File: config.mk
export PLATFORM = ihp-sg13g2
export DESIGN_NAME = display_mode_sequencer_flat
export DESIGN_NICKNAME = d
export VERILOG_FILES = /design/src/rtl/display_mode_sequencer_if.sv /design/src/rtl/display_mode_sequencer.sv /design/src/flat_wrapper.sv
export SDC_FILE = /design/constraint.sdc
export NUM_CORES = 1
export LEC_CHECK = 0
export ABC_AREA = 1
export BUFFER_PORTS_ARGS = -buffer_cell sg13g2_buf_2
export CORE_AREA = 20 20 83 86
export CTS_BUF_LIST = sg13g2_buf_8 sg13g2_buf_16
export CTS_CLUSTER_SIZE = 8
export DETAILED_ROUTE_END_ITERATION = 6
export DIE_AREA = 0 0 103 106
export GPL_ROUTABILITY_DRIVEN = 0
export HOLD_SLACK_MARGIN = 0.12
export PLACE_DENSITY = 0.66
export SYNTH_ARGS = -nofsm -noshare
export SYNTH_HDL_FRONTEND = slang
export SYNTH_SLANG_ARGS = --single-unit
File: constraint.sdc
create_clock -name clk -period 1 [get_ports clk]
set_clock_uncertainty 0.1 [all_clocks]
set_input_delay 0.05 -clock clk [delete_from_list [all_inputs] [get_ports clk]]
set_output_delay 0.05 -clock clk [all_outputs]
set_load 0.1 [all_outputs]
File: src/rtl/display_mode_sequencer_if.sv
// Control inputs and display-select outputs of the display mode sequencer.
interface display_mode_sequencer_if;
    logic       start;
    logic       holdSwitch;
    logic       modeButton;
    logic       oneHzTick;
    logic [3:0] enableMask;
    logic [2:0] MODE;
    logic       modeChanged;
    logic [3:0] dwellCount;

    modport master (
        output start, holdSwitch, modeButton, oneHzTick, enableMask,
        input  MODE, modeChanged, dwellCount
    );

    modport slave (
        input  start, holdSwitch, modeButton, oneHzTick, enableMask,
        output MODE, modeChanged, dwellCount
    );
endinterface

File: src/rtl/display_mode_sequencer.sv
// Rotates the display mux select through enabled modes on a seconds dwell,
// with hold, a debounced-by-lockout manual advance button and mask tracking.
module display_mode_sequencer #(
    parameter int DWELL_SEC   = 2,
    parameter int LOCKOUT_CYC = 4
) (
    input  logic                     clk,
    input  logic                     reset_n,
    display_mode_sequencer_if.slave  bus
);

    localparam int         LW         = (LOCKOUT_CYC < 1) ? 1 : $clog2(LOCKOUT_CYC + 1);
    localparam logic [3:0] DWELL_LAST = 4'(DWELL_SEC - 1);

    typedef enum logic [1:0] {IDLE, ROTATE, HOLD} state_t;

    state_t        r_state;
    state_t        w_state_nxt;
    logic          r_btn_s1;
    logic          r_btn_s2;
    logic          r_btn_d;
    logic [LW-1:0] r_lock;
    logic [1:0]    r_mode;
    logic [1:0]    w_mode_nxt;
    logic [1:0]    w_mode_adv;
    logic [3:0]    r_dwell;
    logic [3:0]    w_dwell_nxt;
    logic          r_changed;
    logic          w_press;
    logic          w_accept;

    // Lowest cyclic distance wins; with no other enabled mode the current one is kept.
    function automatic logic [1:0] f_next_mode(input logic [1:0] cur, input logic [3:0] mask);
        logic [1:0] res;
        logic [1:0] idx;
        res = cur;
        for (int k = 3; k >= 1; k--) begin
            idx = cur + 2'(k);
            if (mask[idx]) res = idx;
        end
        return res;
    endfunction

    assign w_press    = r_btn_s2 & ~r_btn_d;
    assign w_accept   = w_press && (r_lock == '0) && (r_state != IDLE) && bus.start;
    assign w_mode_adv = f_next_mode(r_mode, bus.enableMask);

    always_comb begin
        w_state_nxt = r_state;
        w_mode_nxt  = r_mode;
        w_dwell_nxt = r_dwell;

        if (!bus.start)           w_state_nxt = IDLE;
        else if (bus.holdSwitch)  w_state_nxt = HOLD;
        else                      w_state_nxt = ROTATE;

        if (r_state == IDLE || w_state_nxt == IDLE) begin
            w_mode_nxt  = 2'd0;
            w_dwell_nxt = 4'd0;
        end else if (bus.enableMask == 4'b0000) begin
            w_mode_nxt  = 2'd0;
            w_dwell_nxt = 4'd0;
        end else if (!bus.enableMask[r_mode] || w_accept) begin
            w_mode_nxt  = w_mode_adv;
            w_dwell_nxt = 4'd0;
        end else if (r_state == ROTATE && bus.oneHzTick) begin
            // Expiry advances instead of letting the count reach DWELL_SEC.
            if (r_dwell >= DWELL_LAST) begin
                w_mode_nxt  = w_mode_adv;
                w_dwell_nxt = 4'd0;
            end else begin
                w_dwell_nxt = r_dwell + 4'd1;
            end
        end
    end

    always_ff @(posedge clk or negedge reset_n) begin
        if (!reset_n) begin
            r_state   <= IDLE;
            r_btn_s1  <= 1'b0;
            r_btn_s2  <= 1'b0;
            r_btn_d   <= 1'b0;
            r_lock    <= '0;
            r_mode    <= 2'd0;
            r_dwell   <= 4'd0;
            r_changed <= 1'b0;
        end else begin
            r_state   <= w_state_nxt;
            r_btn_s1  <= bus.modeButton;
            r_btn_s2  <= r_btn_s1;
            r_btn_d   <= r_btn_s2;
            if (w_accept)          r_lock <= LW'(LOCKOUT_CYC);
            else if (r_lock != '0) r_lock <= r_lock - 1'b1;
            r_mode    <= w_mode_nxt;
            r_dwell   <= w_dwell_nxt;
            r_changed <= (w_mode_nxt != r_mode);
        end
    end

    assign bus.MODE        = {1'b0, r_mode};
    assign bus.modeChanged = r_changed;
    assign bus.dwellCount  = r_dwell;

endmodule

File: src/flat_wrapper.sv
// flat-port wrapper written by rule: the top's interface ports become plain ports
module display_mode_sequencer_flat 
#(
    parameter int DWELL_SEC   = 2,
    parameter int LOCKOUT_CYC = 4
)
  (clk, reset_n, bus_start, bus_holdSwitch, bus_modeButton, bus_oneHzTick, bus_enableMask, bus_MODE, bus_modeChanged, bus_dwellCount);
  display_mode_sequencer_if bus_i ();
  input  logic clk;
  input  logic reset_n;
  input wire logic [$bits(bus_i.start)-1:0] bus_start;
  input wire logic [$bits(bus_i.holdSwitch)-1:0] bus_holdSwitch;
  input wire logic [$bits(bus_i.modeButton)-1:0] bus_modeButton;
  input wire logic [$bits(bus_i.oneHzTick)-1:0] bus_oneHzTick;
  input wire logic [$bits(bus_i.enableMask)-1:0] bus_enableMask;
  output wire logic [$bits(bus_i.MODE)-1:0] bus_MODE;
  output wire logic [$bits(bus_i.modeChanged)-1:0] bus_modeChanged;
  output wire logic [$bits(bus_i.dwellCount)-1:0] bus_dwellCount;
  assign bus_i.start = bus_start;
  assign bus_i.holdSwitch = bus_holdSwitch;
  assign bus_i.modeButton = bus_modeButton;
  assign bus_i.oneHzTick = bus_oneHzTick;
  assign bus_i.enableMask = bus_enableMask;
  assign bus_MODE = bus_i.MODE;
  assign bus_modeChanged = bus_i.modeChanged;
  assign bus_dwellCount = bus_i.dwellCount;
  display_mode_sequencer #(.DWELL_SEC(DWELL_SEC), .LOCKOUT_CYC(LOCKOUT_CYC)) u_core (.clk(clk), .reset_n(reset_n), .bus(bus_i));
endmodule
==> summary.md, run 1 <==
| Metric | Value |
|---|---|
| Port Buffers | 13 |
| Gate Count Post-Synth | 103 |
| Pins over their fanout limit | 0 |
| # clock sinks | 12 |
| WL final | 2594 um |
| Global Route Usage Sum | 3.400% |
| Area of the multi-input gates | 644.1 sq um |
| ANT nets after route | 0 |
| Family with the most delay on the worst path | simple AND/OR/NAND/NOR gates |
| Buf/Inv on CP | 2 |
| Final setup fails | 3 |
| Share of cells above drive strength 1 | 29.25% |
| Syn Area/Cell | 13.53 sq um |
| Top routing layer in use | Metal4 |
| Clk Latency, worst-skew pair | 0.12 ns |
| Routed wl Metal4 | 125 um |
| Final hold vios | 0 |
| Pin count of the biggest net entering global routing | 8 |
| Routed length per instance | 17.65 um |
| Wire length on Metal2 | 1415 um |
| Comb pwr share | 30.3% |
| Die extent in y | 106 um |
| Top cell type by total area after synthesis | dfrbpq_1 |
| Die W | 103 um |
| Nets | 159 |
| First-pass GRT wire length | 4039 um |
| Fillers | 239 |
| Slew HR | 91.38% |
| Status | finished with violations |
| Clk buf depth | 2 |
| Cell Chain, Critical Path | buf_2 -> nand2_2 -> buf_1 -> a21oi_2 -> nor2_2 -> nand2b_1 -> nand2_1 -> nand3_1 -> nand2_1 -> nand2_1 |
| Cell Area, Synth | 0.001393 sq mm |
| RR Startpoint | u_core.r_mode[0]$_DFF_PN0_ |
| Pwr/cell area | 850.4 mW/mm^2 |
| Lkg Pwr | 0.1285 uW |
| Initial core utilization | 36.92% |
| Final worst setup slack | -0.1296 ns |
| Synth Warn # | 1 |
| Sequential fraction of design power | 49.1% |
| Switching part of the total | 26.90% |
| CP Data Arrival Time | 1.04 ns |
| HPWL after DPL | 1896 um |
| Netlist cell types | 21 |
| Unrepaired setup endpoints after global routing | true |
| Tmin final | 1.130 ns |
| Core ar. | 0.003774 sq mm |
| FF+latch count, synth | 12 |
| CTS tree | done |
| Clk network pwr share | 20.6% |
| Failing checks | negative setup slack |
| Register area | 591.5 sq um |
| Largest cells by area after synthesis | dfrbpq_1, nand2_1, nand2_2 |
| N_diodes | 0 |
| Clock transition at path regs | 0.03 ns |
| Tap Count | 0 |
| Critical Path Start | u_core.r_mode[0]$_DFF_PN0_ |
| Tcrit/Tclk final | 113.0% |
| Slowest cell on the critical path | dfrbpq_2 |
| Drc violations | 0 |
| Crit path max fanout | 3 |
| Worst min path class | input pin to flop |
| CP endpoint kind | flop |
| Row count | 16 |
| Die Area | 0.01092 sq mm |
| Number of global-route vias before repair | 704 |
| Fin. max-slew vios | 0 |
| Hold slack | 0.1626 ns |
| Max-Cap Viols | 0 |
| Clock root buffer | buf_8 |
| Worst path most repeated cell | nand2_1 |
| Fmax | 0.8853 GHz |
| Hold wc startpoint | bus_oneHzTick |
| Drt first-iter violations | 25 |
| Max incr delay on CP | 0.20 ns |
| CP startpoint kind | flop |
| Congestion Overflow GR | 0 |
| CTS Buf Count | 3 |
| CTS H-tree lvls | 1 |
| First-pass DRT Iterations | 4 |
| Yosys top cell area share | 42.19% |
| NetSw | 426.3 uW |
| Wire length on Metal3 | 1053 um |
| Slew @ Worst Pin | 0.2161 ns |
| Via-to-Cell Ratio | 4.898 |
| Fin util | 49.38% |
| Antenna violations before repair | 0 |
| CP required | 0.91 ns |
| IO Count | 18 |
| Max IR drop VDD | 0.006378 V |
| Sequential cell area fraction in the yosys report | 42.19% |
| Vias | 720 |
| Pint | 1158 uW |
| Area Overhead vs Synth | 33.72% |
| Setup Crit Path Kind | flop to flop |
[layout make-up]
class | instances | area share, %
tie | 4 | 1.558
timing repair buffer | 44 | 22.88
clock buffer | 3 | 3.797
sequential | 12 | 31.74
inverter | 16 | 5.453
multi-input combinational | 68 | 34.57
[flip-flops by register name, indices dropped and copies added, names as in the netlist]
signal                  cells
u_core.r_btn_s1             1
u_core.r_btn_d              1
u_core.bus.modeChanged      1
u_core.bus.dwellCount       1
u_core.r_lock               3
u_core.r_btn_s2             1
u_core.r_state              2
u_core.r_mode               2
[cells by family (layout without fill, tap and decap cells)]
| family | after synthesis | count (layout) | synth area share [%] |
|---|---|---|---|
| other cells | 1 | 4 | 0.5208 |
| simple gates | 58 | 58 | 34.90 |
| compound gates | 6 | 6 | 4.034 |
| xor+xnor | 4 | 4 | 4.167 |
| flops | 12 | 12 | 42.19 |
| buf+inv | 22 | 63 | 14.19 |
[power by group through the flow]
| stage | sequential (uW) | combinational (uW) | clock, uW |
|---|---|---|---|
| after floorplan | 857 | 249 | 0 |
| after global placement | 780 | 424 | 0 |
| after detailed placement | 784 | 432 | 0 |
| after CTS | 779 | 458 | 332 |
| after global routing | 782 | 520 | 356 |
| final | 777 | 480 | 327 |
[tightest hold or removal path: cells and delay by family]
family | cells | cell delay (ns)
buffers and inverters | 1 | 0.05
AOI/OAI and AO/OA | 1 | 0.10
and+or+nand+nor | 2 | 0.15
[per-stage QoR]
step                      total power [uW]  setup slack [ns]  instance area [sq um]  cells  TNS [ns]
after floorplan                       1106           -0.1972                   1433    106   -0.5304
after global placement                1205           -0.1160                   1595    130   -0.2281
after detailed placement              1216           -0.1168                   1595    130   -0.2484
after CTS                             1568           -0.1083                   1804    143   -0.2291
after global routing                  1658           -0.2240                   1863    147   -0.5880
final                                 1585           -0.1296                   1863    147   -0.3220
[what timing repair did]
item                                    CTS  global route
endpoints found under the setup margin    3             4
hold buffers                              7             0
pin swaps                                 5             7
setup buffers                             3             4
gates resized for setup                   1             7
endpoints found under the hold margin    10             0
[synth_stat cells (all sizes together)]
cell	n
nand2	34
inv	16
dfrbpq	12
nor2	10
buf	6
nand3	5
a21oi	3
nand2b	3
nor3	3
nand4	2
o21ai	2
xnor2	2
xor2	2
a22oi	1
and2	1
tielo	1
[final timing paths]
check                                                       end  slack, ns  cells past startpoint
setup / recovery               u_core.bus.modeChanged$_DFF_PN0_      -0.13                     10
hold / removal             u_core.bus.dwellCount[0]$_DFFE_PN0P_       0.16                      4
setup reg to reg               u_core.bus.modeChanged$_DFF_PN0_      -0.13                     10
hold reg to reg                    u_core.r_lock[2]$_DFFE_PN0P_       0.20                      2
max in group asynchronous      u_core.bus.modeChanged$_DFF_PN0_       0.21                      3
min in group asynchronous            u_core.r_mode[0]$_DFF_PN0_       0.41                      2
[layout by cell type (no fill, tap or decap), types with 3 or more instances in the layout]
master,instances
buf_1,21
nand2_1,20
buf_2,15
inv_1,14
nand2_2,14
dfrbpq_1,10
nor2_1,7
dlygate4sd3_1,7
nand3_1,5
tielo,4
buf_8,4
nand2b_1,3
nor2_2,3
[metal layers]
metal,GRT usage (%),up-vias
Metal1,-,405
Metal2,8.828,293
Metal3,5.300,22
Metal4,0,0
Metal5,0,-
Power figures use the tool's default switching activity.
==> run 2: changes to the inputs <==
--- a/config.mk
+++ b/config.mk
@@ -14,7 +14,6 @@
 export DIE_AREA = 0 0 103 106
 export GPL_ROUTABILITY_DRIVEN = 0
 export HOLD_SLACK_MARGIN = 0.12
-export PLACE_DENSITY = 0.66
 export SYNTH_ARGS = -nofsm -noshare
 export SYNTH_HDL_FRONTEND = slang
 export SYNTH_SLANG_ARGS = --single-unit
==> run 2 against run 1 <==
Effect of this change: the flow still finishes with violations (negative setup slack); worst hold slack improved by 0.0072 ns; via count fell by 5.7%; final cell count fell by 0.68%; combinational power rose by 1%; largest power group unchanged; highest routed layer unchanged; utilization rose by 0.48 points.
==> summary.md, run 2 (synthesized netlist as in run 1, its figures left out) <==
| Metric | Value |
|---|---|
| Biggest register | u_core.r_lock (unchanged) |
| CTS Buf Count | 3 (unchanged) |
| Clk Latency, worst-skew pair | 0.13 ns (was 0.12 ns) |
| DP Area | 0.001595 sq mm (unchanged) |
| Family with the most delay on the worst path | simple AND/OR/NAND/NOR gates (unchanged) |
| Slew @ Worst Pin | 0.2144 ns (was 0.2161 ns) |
| Initial core utilization | 36.92% (unchanged) |
| Max reg flops | 3 (unchanged) |
| Clock root buffer | buf_8 (unchanged) |
| Failing checks | negative setup slack (unchanged) |
| Congestion Overflow GR | 0 (unchanged) |
| Die W | 103 um (unchanged) |
| Total chip power | 1597 uW (was 1585 uW) |
| Via-to-Cell Ratio | 4.651 (was 4.898) |
| Fin util | 49.86% (was 49.38%) |
| Max IR drop VDD | 0.006931 V (was 0.006378 V) |
| Clk buf depth | 2 (unchanged) |
| CP startpoint kind | flop (unchanged) |
| Fin. max-slew vios | 0 (unchanged) |
| Port Buffers | 13 (unchanged) |
| CP endpoint kind | flop (unchanged) |
| Tcrit/Tclk final | 109.3% (was 113.0%) |
| Dpl ws | -0.1044 ns (was -0.1168 ns) |
| Worst path most repeated cell | nand2_2 (was nand2_1) |
| Tmin final | 1.093 ns (was 1.130 ns) |
| Dpl cells | 130 (unchanged) |
| Max-Cap Viols | 0 (unchanged) |
| IO Count | 18 (unchanged) |
| Lkg Pwr | 0.1294 uW (was 0.1285 uW) |
| N_diodes | 0 (unchanged) |
| Pwr/cell area | 849.0 mW/mm^2 (was 850.4 mW/mm^2) |
| Status | finished with violations (unchanged) |
| Crit path max fanout | 4 (was 3) |
| Buf/Inv on CP | 5 (was 2) |
| Die extent in y | 106 um (unchanged) |
| Design Area, Final | 0.001882 sq mm (was 0.001863 sq mm) |
| ANT nets after route | 0 (unchanged) |
| Most frequent cells in the layout | buf_1, nand2_2, inv_1, nand2_1, buf_2 (was buf_1, nand2_1, buf_2, inv_1, nand2_2) |
| Final hold vios | 0 (unchanged) |
| Row count | 16 (unchanged) |
| WL final | 2446 um (was 2594 um) |
| Unrepaired setup endpoints after global routing | true (unchanged) |
| CTS tree | done (unchanged) |
| Final setup fails | 3 (unchanged) |
| Final worst setup slack | -0.09342 ns (was -0.1296 ns) |
| Pins over their fanout limit | 0 (unchanged) |
| Slowest cell on the critical path | dfrbpq_2 (unchanged) |
| Area Overhead vs Synth | 35.03% (was 33.72%) |
| Core ar. | 0.003774 sq mm (unchanged) |
| Clock transition at path regs | 0.03 ns (about the same) |
| Routed length per instance | 16.75 um (was 17.65 um) |
| Pin count of the biggest net entering global routing | 9 (was 8) |
| Max incr delay on CP | 0.19 ns (was 0.20 ns) |
| First-pass DRT Iterations | 4 (unchanged) |
| Die Area | 0.01092 sq mm (unchanged) |
| Fmax | 0.9146 GHz (was 0.8853 GHz) |
| Global Route Usage Sum | 3.680% (was 3.400%) |
| Nets | 158 (was 159) |
| Slew HR | 91.45% (was 91.38%) |
| Largest regs | u_core.r_lock x3, u_core.r_mode x2, u_core.r_state x2 (unchanged) |
| Vias | 679 (was 720) |
| HPWL after DPL | 1936 um (was 1896 um) |
| Share of cells above drive strength 1 | 32.88% (was 29.25%) |
| Antenna violations before repair | 0 (unchanged) |
| # clock sinks | 12 (unchanged) |
| CP required | 0.92 ns (was 0.91 ns) |
| CP Data Arrival Time | 1.01 ns (was 1.04 ns) |
| Final non-filler cell total | 146 (was 147) |
| R2r setup slk | -0.09 ns (was -0.13 ns) |
| Cell Chain, Critical Path | buf_8 -> inv_8 -> nand2_2 -> nand2_2 -> nand2_2 -> nand2_2 -> nand3_1 -> buf_4 -> nand2_2 -> nand3_1 -> buf_1 -> inv_1 (was buf_2 -> nand2_2 -> buf_1 -> a21oi_2 -> nor2_2 -> nand2b_1 -> nand2_1 -> nand3_1 -> nand2_1 -> nand2_1) |
| Tap Count | 0 (unchanged) |
| Drc violations | 0 (unchanged) |
| Setup Crit Path Kind | flop to flop (unchanged) |
| CTS H-tree lvls | 1 (unchanged) |
| First-pass GRT wire length | 4384 um (was 4039 um) |
| Worst min path class | input pin to flop (unchanged) |
| Most common cell after layout, fill and taps aside | buf_1 (unchanged) |
| Drt first-iter violations | 57 (was 25) |
| Number of global-route vias before repair | 775 (was 704) |
run 2: report_power, final:
part           switching, uW  internal (uW)
registers               27.1            751
clock network            112            221
logic                    292            195
total                    430           1170
run 2: per-layer routing:
metal,vias to the layer above,track usage [%],wire (um)
Metal5,-,0,0
Metal4,0,0,12
Metal2,271,9.885,1395
Metal3,3,5.497,1037
Metal1,405,-,-
run 2: timing repair:
item	4_1_cts	5_1_grt
setup endpoints to repair	3	5
pin swaps	8	1
gates cloned	0	0
setup buffers	5	1
resized for setup	4	8
hold buffers	7	1
endpoints found under the hold margin	12	1
run 2: worst min-delay path: cells and delay by family:
| kind | cells | cell delay, ns |
|---|---|---|
| AO/OA/AOI/OAI | 1 | 0.11 |
| buffers and inverters | 1 | 0.05 |
| AND/OR/NAND/NOR | 2 | 0.15 |
run 2: final cells by class:
class | count | area, sq um
Clock buffer | 3 | 70.76
Fill cell | 235 | 1892
Inverter | 16 | 99.79
Multi-Input combinational cell | 68 | 665.9
Sequential cell | 12 | 591.5
Tie cell | 4 | 29.03
Timing Repair Buffer | 43 | 424.6
run 2: path summary, 6_finish.rpt:
check                                                            end  cells past startpoint                    startpoint
max in group asynchronous                 u_core.r_mode[0]$_DFF_PN0_                      3                       reset_n
worst max-delay path                      u_core.r_mode[1]$_DFF_PN0_                     12    u_core.r_mode[0]$_DFF_PN0_
worst min-delay path            u_core.bus.dwellCount[0]$_DFFE_PN0P_                      4                 bus_oneHzTick
worst max register to register            u_core.r_mode[1]$_DFF_PN0_                     12    u_core.r_mode[0]$_DFF_PN0_
min in group asynchronous                  u_core.r_btn_s2$_DFF_PN0_                      2                       reset_n
worst min register to register          u_core.r_lock[2]$_DFFE_PN0P_                      2  u_core.r_lock[2]$_DFFE_PN0P_
run 2: metrics by stage:
stage | TNS, ns | hold WS, ns
after floorplan | -0.5304 | -0.01777
after global placement | -0.1945 | 0.04213
after detailed placement | -0.2245 | 0.04247
after CTS | -0.1705 | 0.1573
after global routing | -0.5337 | 0.2004
final | -0.2508 | 0.1698
==> run 3: changes to the inputs <==
--- a/config.mk
+++ b/config.mk
@@ -7,11 +7,11 @@
 export LEC_CHECK = 0
 export ABC_AREA = 1
 export BUFFER_PORTS_ARGS = -buffer_cell sg13g2_buf_2
-export CORE_AREA = 20 20 83 86
+export CORE_AREA = 18 18 81 84
 export CTS_BUF_LIST = sg13g2_buf_8 sg13g2_buf_16
 export CTS_CLUSTER_SIZE = 8
 export DETAILED_ROUTE_END_ITERATION = 6
-export DIE_AREA = 0 0 103 106
+export DIE_AREA = 0 0 99 102
 export GPL_ROUTABILITY_DRIVEN = 0
 export HOLD_SLACK_MARGIN = 0.12
 export SYNTH_ARGS = -nofsm -noshare
==> run 3 against run 2 <==
Effect of this change: the run still ends with negative setup slack unresolved; die area fell by 7.5%; worst hold slack lost 0.0023 ns; setup slack got worse by 0.023 ns; sequential power about the same; non-clock buffer count fell by 1; critical path depth is 1 lower; critical endpoint is now u_core.bus.modeChanged$_DFF_PN0_; largest power group unchanged.
==> summary.md, run 3 (synthesized netlist as in run 1, its figures left out) <==
| Metric | Value |
|---|---|
| Status | finished with violations (unchanged) |
| Fillers | 257 (was 235) |
| Family with the most delay on the worst path | simple AND/OR/NAND/NOR gates (unchanged) |
| Tmin final | 1.116 ns (was 1.093 ns) |
| Via-to-Cell Ratio | 4.925 (was 4.651) |
| RR Startpoint | u_core.r_mode[0]$_DFF_PN0_ (unchanged) |
| Drt first-iter violations | 51 (was 57) |
| Tap Count | 0 (unchanged) |
| NetSw | 427.2 uW (was 430.4 uW) |
| WL final | 2434 um (was 2446 um) |
| Slew @ Worst Pin | 0.2187 ns (was 0.2144 ns) |
| # clock sinks | 12 (unchanged) |
| Pwr/cell area | 857.7 mW/mm^2 (was 849.0 mW/mm^2) |
| Final setup fails | 3 (unchanged) |
| Most frequent cells in the layout | buf_1, nand2_1, inv_1, nand2_2, buf_2 (was buf_1, nand2_2, inv_1, nand2_1, buf_2) |
| Hold slack | 0.1675 ns (was 0.1698 ns) |
| Congestion Overflow GR | 0 (unchanged) |
| Vias | 719 (was 679) |
| Cell Chain, Critical Path | buf_8 -> inv_8 -> nand2_2 -> nand2_2 -> nand2_2 -> nand2_2 -> nand3_1 -> nand2_1 -> nand3_1 -> nand2_1 -> nand2_1 (was buf_8 -> inv_8 -> nand2_2 -> nand2_2 -> nand2_2 -> nand2_2 -> nand3_1 -> buf_4 -> nand2_2 -> nand3_1 -> buf_1 -> inv_1) |
| Core ar. | 0.004010 sq mm (was 0.003774 sq mm) |
| IO Count | 18 (unchanged) |
| CP Data Arrival Time | 1.03 ns (was 1.01 ns) |
| Nets | 157 (was 158) |
| Setup TNS | -0.2903 ns (was -0.2508 ns) |
| Pin count of the biggest net entering global routing | 9 (unchanged) |
| Antenna violations before repair | 0 (unchanged) |
| N_diodes | 0 (unchanged) |
| Critical Path Start | u_core.r_mode[0]$_DFF_PN0_ (unchanged) |
| Max reg flops | 3 (unchanged) |
| Port Buffers | 13 (unchanged) |
| Biggest register | u_core.r_lock (unchanged) |
| Drc violations | 0 (unchanged) |
| CP endpoint kind | flop (unchanged) |
| CP startpoint kind | flop (unchanged) |
| Crit path max fanout | 8 (was 4) |
| Area Overhead vs Synth | 32.68% (was 35.03%) |
| Most common cell after layout, fill and taps aside | buf_1 (unchanged) |
| Final worst setup slack | -0.1163 ns (was -0.09342 ns) |
| First-pass DRT Iterations | 4 (unchanged) |
| CTS Buf Count | 3 (unchanged) |
| Clock root buffer | buf_8 (unchanged) |
| Sequential fraction of design power | 49.1% (was 48.7%) |
| Wire length on Metal3 | 988 um (was 1037 um) |
| Tcrit/Tclk final | 111.6% (was 109.3%) |
| Wire length on Metal2 | 1390 um (was 1395 um) |
| Max incr delay on CP | 0.19 ns (about the same) |
| Initial core utilization | 34.75% (was 36.92%) |
| Share of cells above drive strength 1 | 28.08% (was 32.88%) |
| Max IR drop VDD | 0.009220 V (was 0.006931 V) |
| Clk network pwr share | 21.3% (was 20.8%) |
| CP required | 0.91 ns (was 0.92 ns) |
| ANT nets after route | 0 (unchanged) |
| Buf/Inv on CP | 2 (was 5) |
| First-pass GRT wire length | 4190 um (was 4384 um) |
| Hold wc startpoint | bus_start (was bus_oneHzTick) |
| Fin. max-slew vios | 0 (unchanged) |
| Switching part of the total | 26.94% (about the same) |
| Routed wl Metal4 | 55 um (was 12 um) |
| Unrepaired setup endpoints after global routing | true (unchanged) |
| Failing checks | negative setup slack (unchanged) |
| Slowest cell on the critical path | dfrbpq_2 (unchanged) |
| Clk buf depth | 2 (unchanged) |
| Routed length per instance | 16.67 um (was 16.75 um) |
| CTS tree | done (unchanged) |
| Slew HR | 91.28% (was 91.45%) |
| Pint | 1158 uW (was 1167 uW) |
| Pins over their fanout limit | 0 (unchanged) |
| Max-Cap Viols | 0 (unchanged) |
| Register area | 591.5 sq um (unchanged) |
| Fmax | 0.8958 GHz (was 0.9146 GHz) |
| Largest regs | u_core.r_lock x3, u_core.r_mode x2, u_core.r_state x2 (unchanged) |
| Worst path most repeated cell | nand2_2 (unchanged) |
| Clock transition at path regs | 0.03 ns (about the same) |
| Worst min path class | input pin to flop (unchanged) |
| Lkg Pwr | 0.1451 uW (was 0.1294 uW) |
| Final hold vios | 0 (unchanged) |
| Setup Crit Path Kind | flop to flop (unchanged) |
| CTS H-tree lvls | 1 (unchanged) |
| Clk Latency, worst-skew pair | 0.12 ns (was 0.13 ns) |
| Die Area | 0.01010 sq mm (was 0.01092 sq mm) |
| Number of global-route vias before repair | 745 (was 775) |
| Row count | 17 (was 16) |
| Die extent in y | 102 um (was 106 um) |
| Die W | 99 um (was 103 um) |
| Global Route Usage Sum | 3.692% (was 3.680%) |
| HPWL after DPL | 1895 um (was 1936 um) |
| Area of the multi-input gates | 642.3 sq um (was 665.9 sq um) |
| Comb pwr share | 29.6% (was 30.5%) |
run 3: cell types whose count changed in the layout (fill, tap and decap cells not counted), sizes merged:
| cell | before | now |
|---|---|---|
| buf | 39 | 38 |
| inv | 16 | 17 |
run 3: path summary, 6_finish.rpt:
kind | to | slack, ns | cells after the start
min in group asynchronous | u_core.r_state[0]$_DFF_PN0_ | 0.39 | 2
setup reg to reg | u_core.bus.modeChanged$_DFF_PN0_ | -0.12 | 11
max in group asynchronous | u_core.r_lock[1]$_DFFE_PN0P_ | 0.21 | 3
hold / removal | u_core.bus.dwellCount[0]$_DFFE_PN0P_ | 0.17 | 5
hold reg to reg | u_core.r_lock[2]$_DFFE_PN0P_ | 0.21 | 2
setup / recovery | u_core.bus.modeChanged$_DFF_PN0_ | -0.12 | 11
run 3: area by class of cell:
class | instances | share of cell area (%)
repair buffers | 42 | 22.18
clock inverters | 1 | 0.2944
inverters | 16 | 5.397
clock buffers | 3 | 3.827
tie cells | 4 | 1.570
multi-input cells | 68 | 34.74
flip-flops and latches | 12 | 31.99
run 3: what timing repair did:
| item | CTS | global route |
|---|---|---|
| endpoints found under the setup margin | 3 | 4 |
| pin swaps | 4 | 6 |
| hold endpoints to repair | 9 | 0 |
| hold buffers | 7 | 0 |
| setup buffers | 4 | 2 |
| gates resized for setup | 0 | 6 |
run 3: through the flow:
stage,setup slack [ns],power [uW],instances,util (%),cell area (sq um)
after floorplan,-0.1972,1106,106,-,1433
after global placement,-0.07225,1204,129,39.59,1588
after detailed placement,-0.1105,1217,129,39.59,1588
after CTS,-0.1084,1580,144,45.07,1807
after global routing,-0.2184,1665,146,46.11,1849
final,-0.1163,1586,146,46.11,1849
run 3: power by group through the flow:
stage | logic, uW | clock network [uW] | registers, uW
6_report | 469 | 338 | 778
5_1_grt | 519 | 361 | 785
4_1_cts | 455 | 345 | 780
3_5_place_dp | 432 | 0 | 785
3_3_place_gp | 422 | 0 | 782
2_1_floorplan | 249 | 0 | 857
run 3: routing by layer:
metal / part of all wire [%] / vias up / track usage (%)
Metal2: 57 / 299 / 9.356
Metal1: - / 403 / -
Metal3: 41 / 17 / 5.760
Metal4: 2.3 / 0 / 0
Metal5: 0 / - / 0
run 3: worst min-delay path, delay by kind of cell:
family | cells | cell delay [ns]
buf+inv | 2 | 0.11
simple gates | 1 | 0.05
compound gates | 2 | 0.15
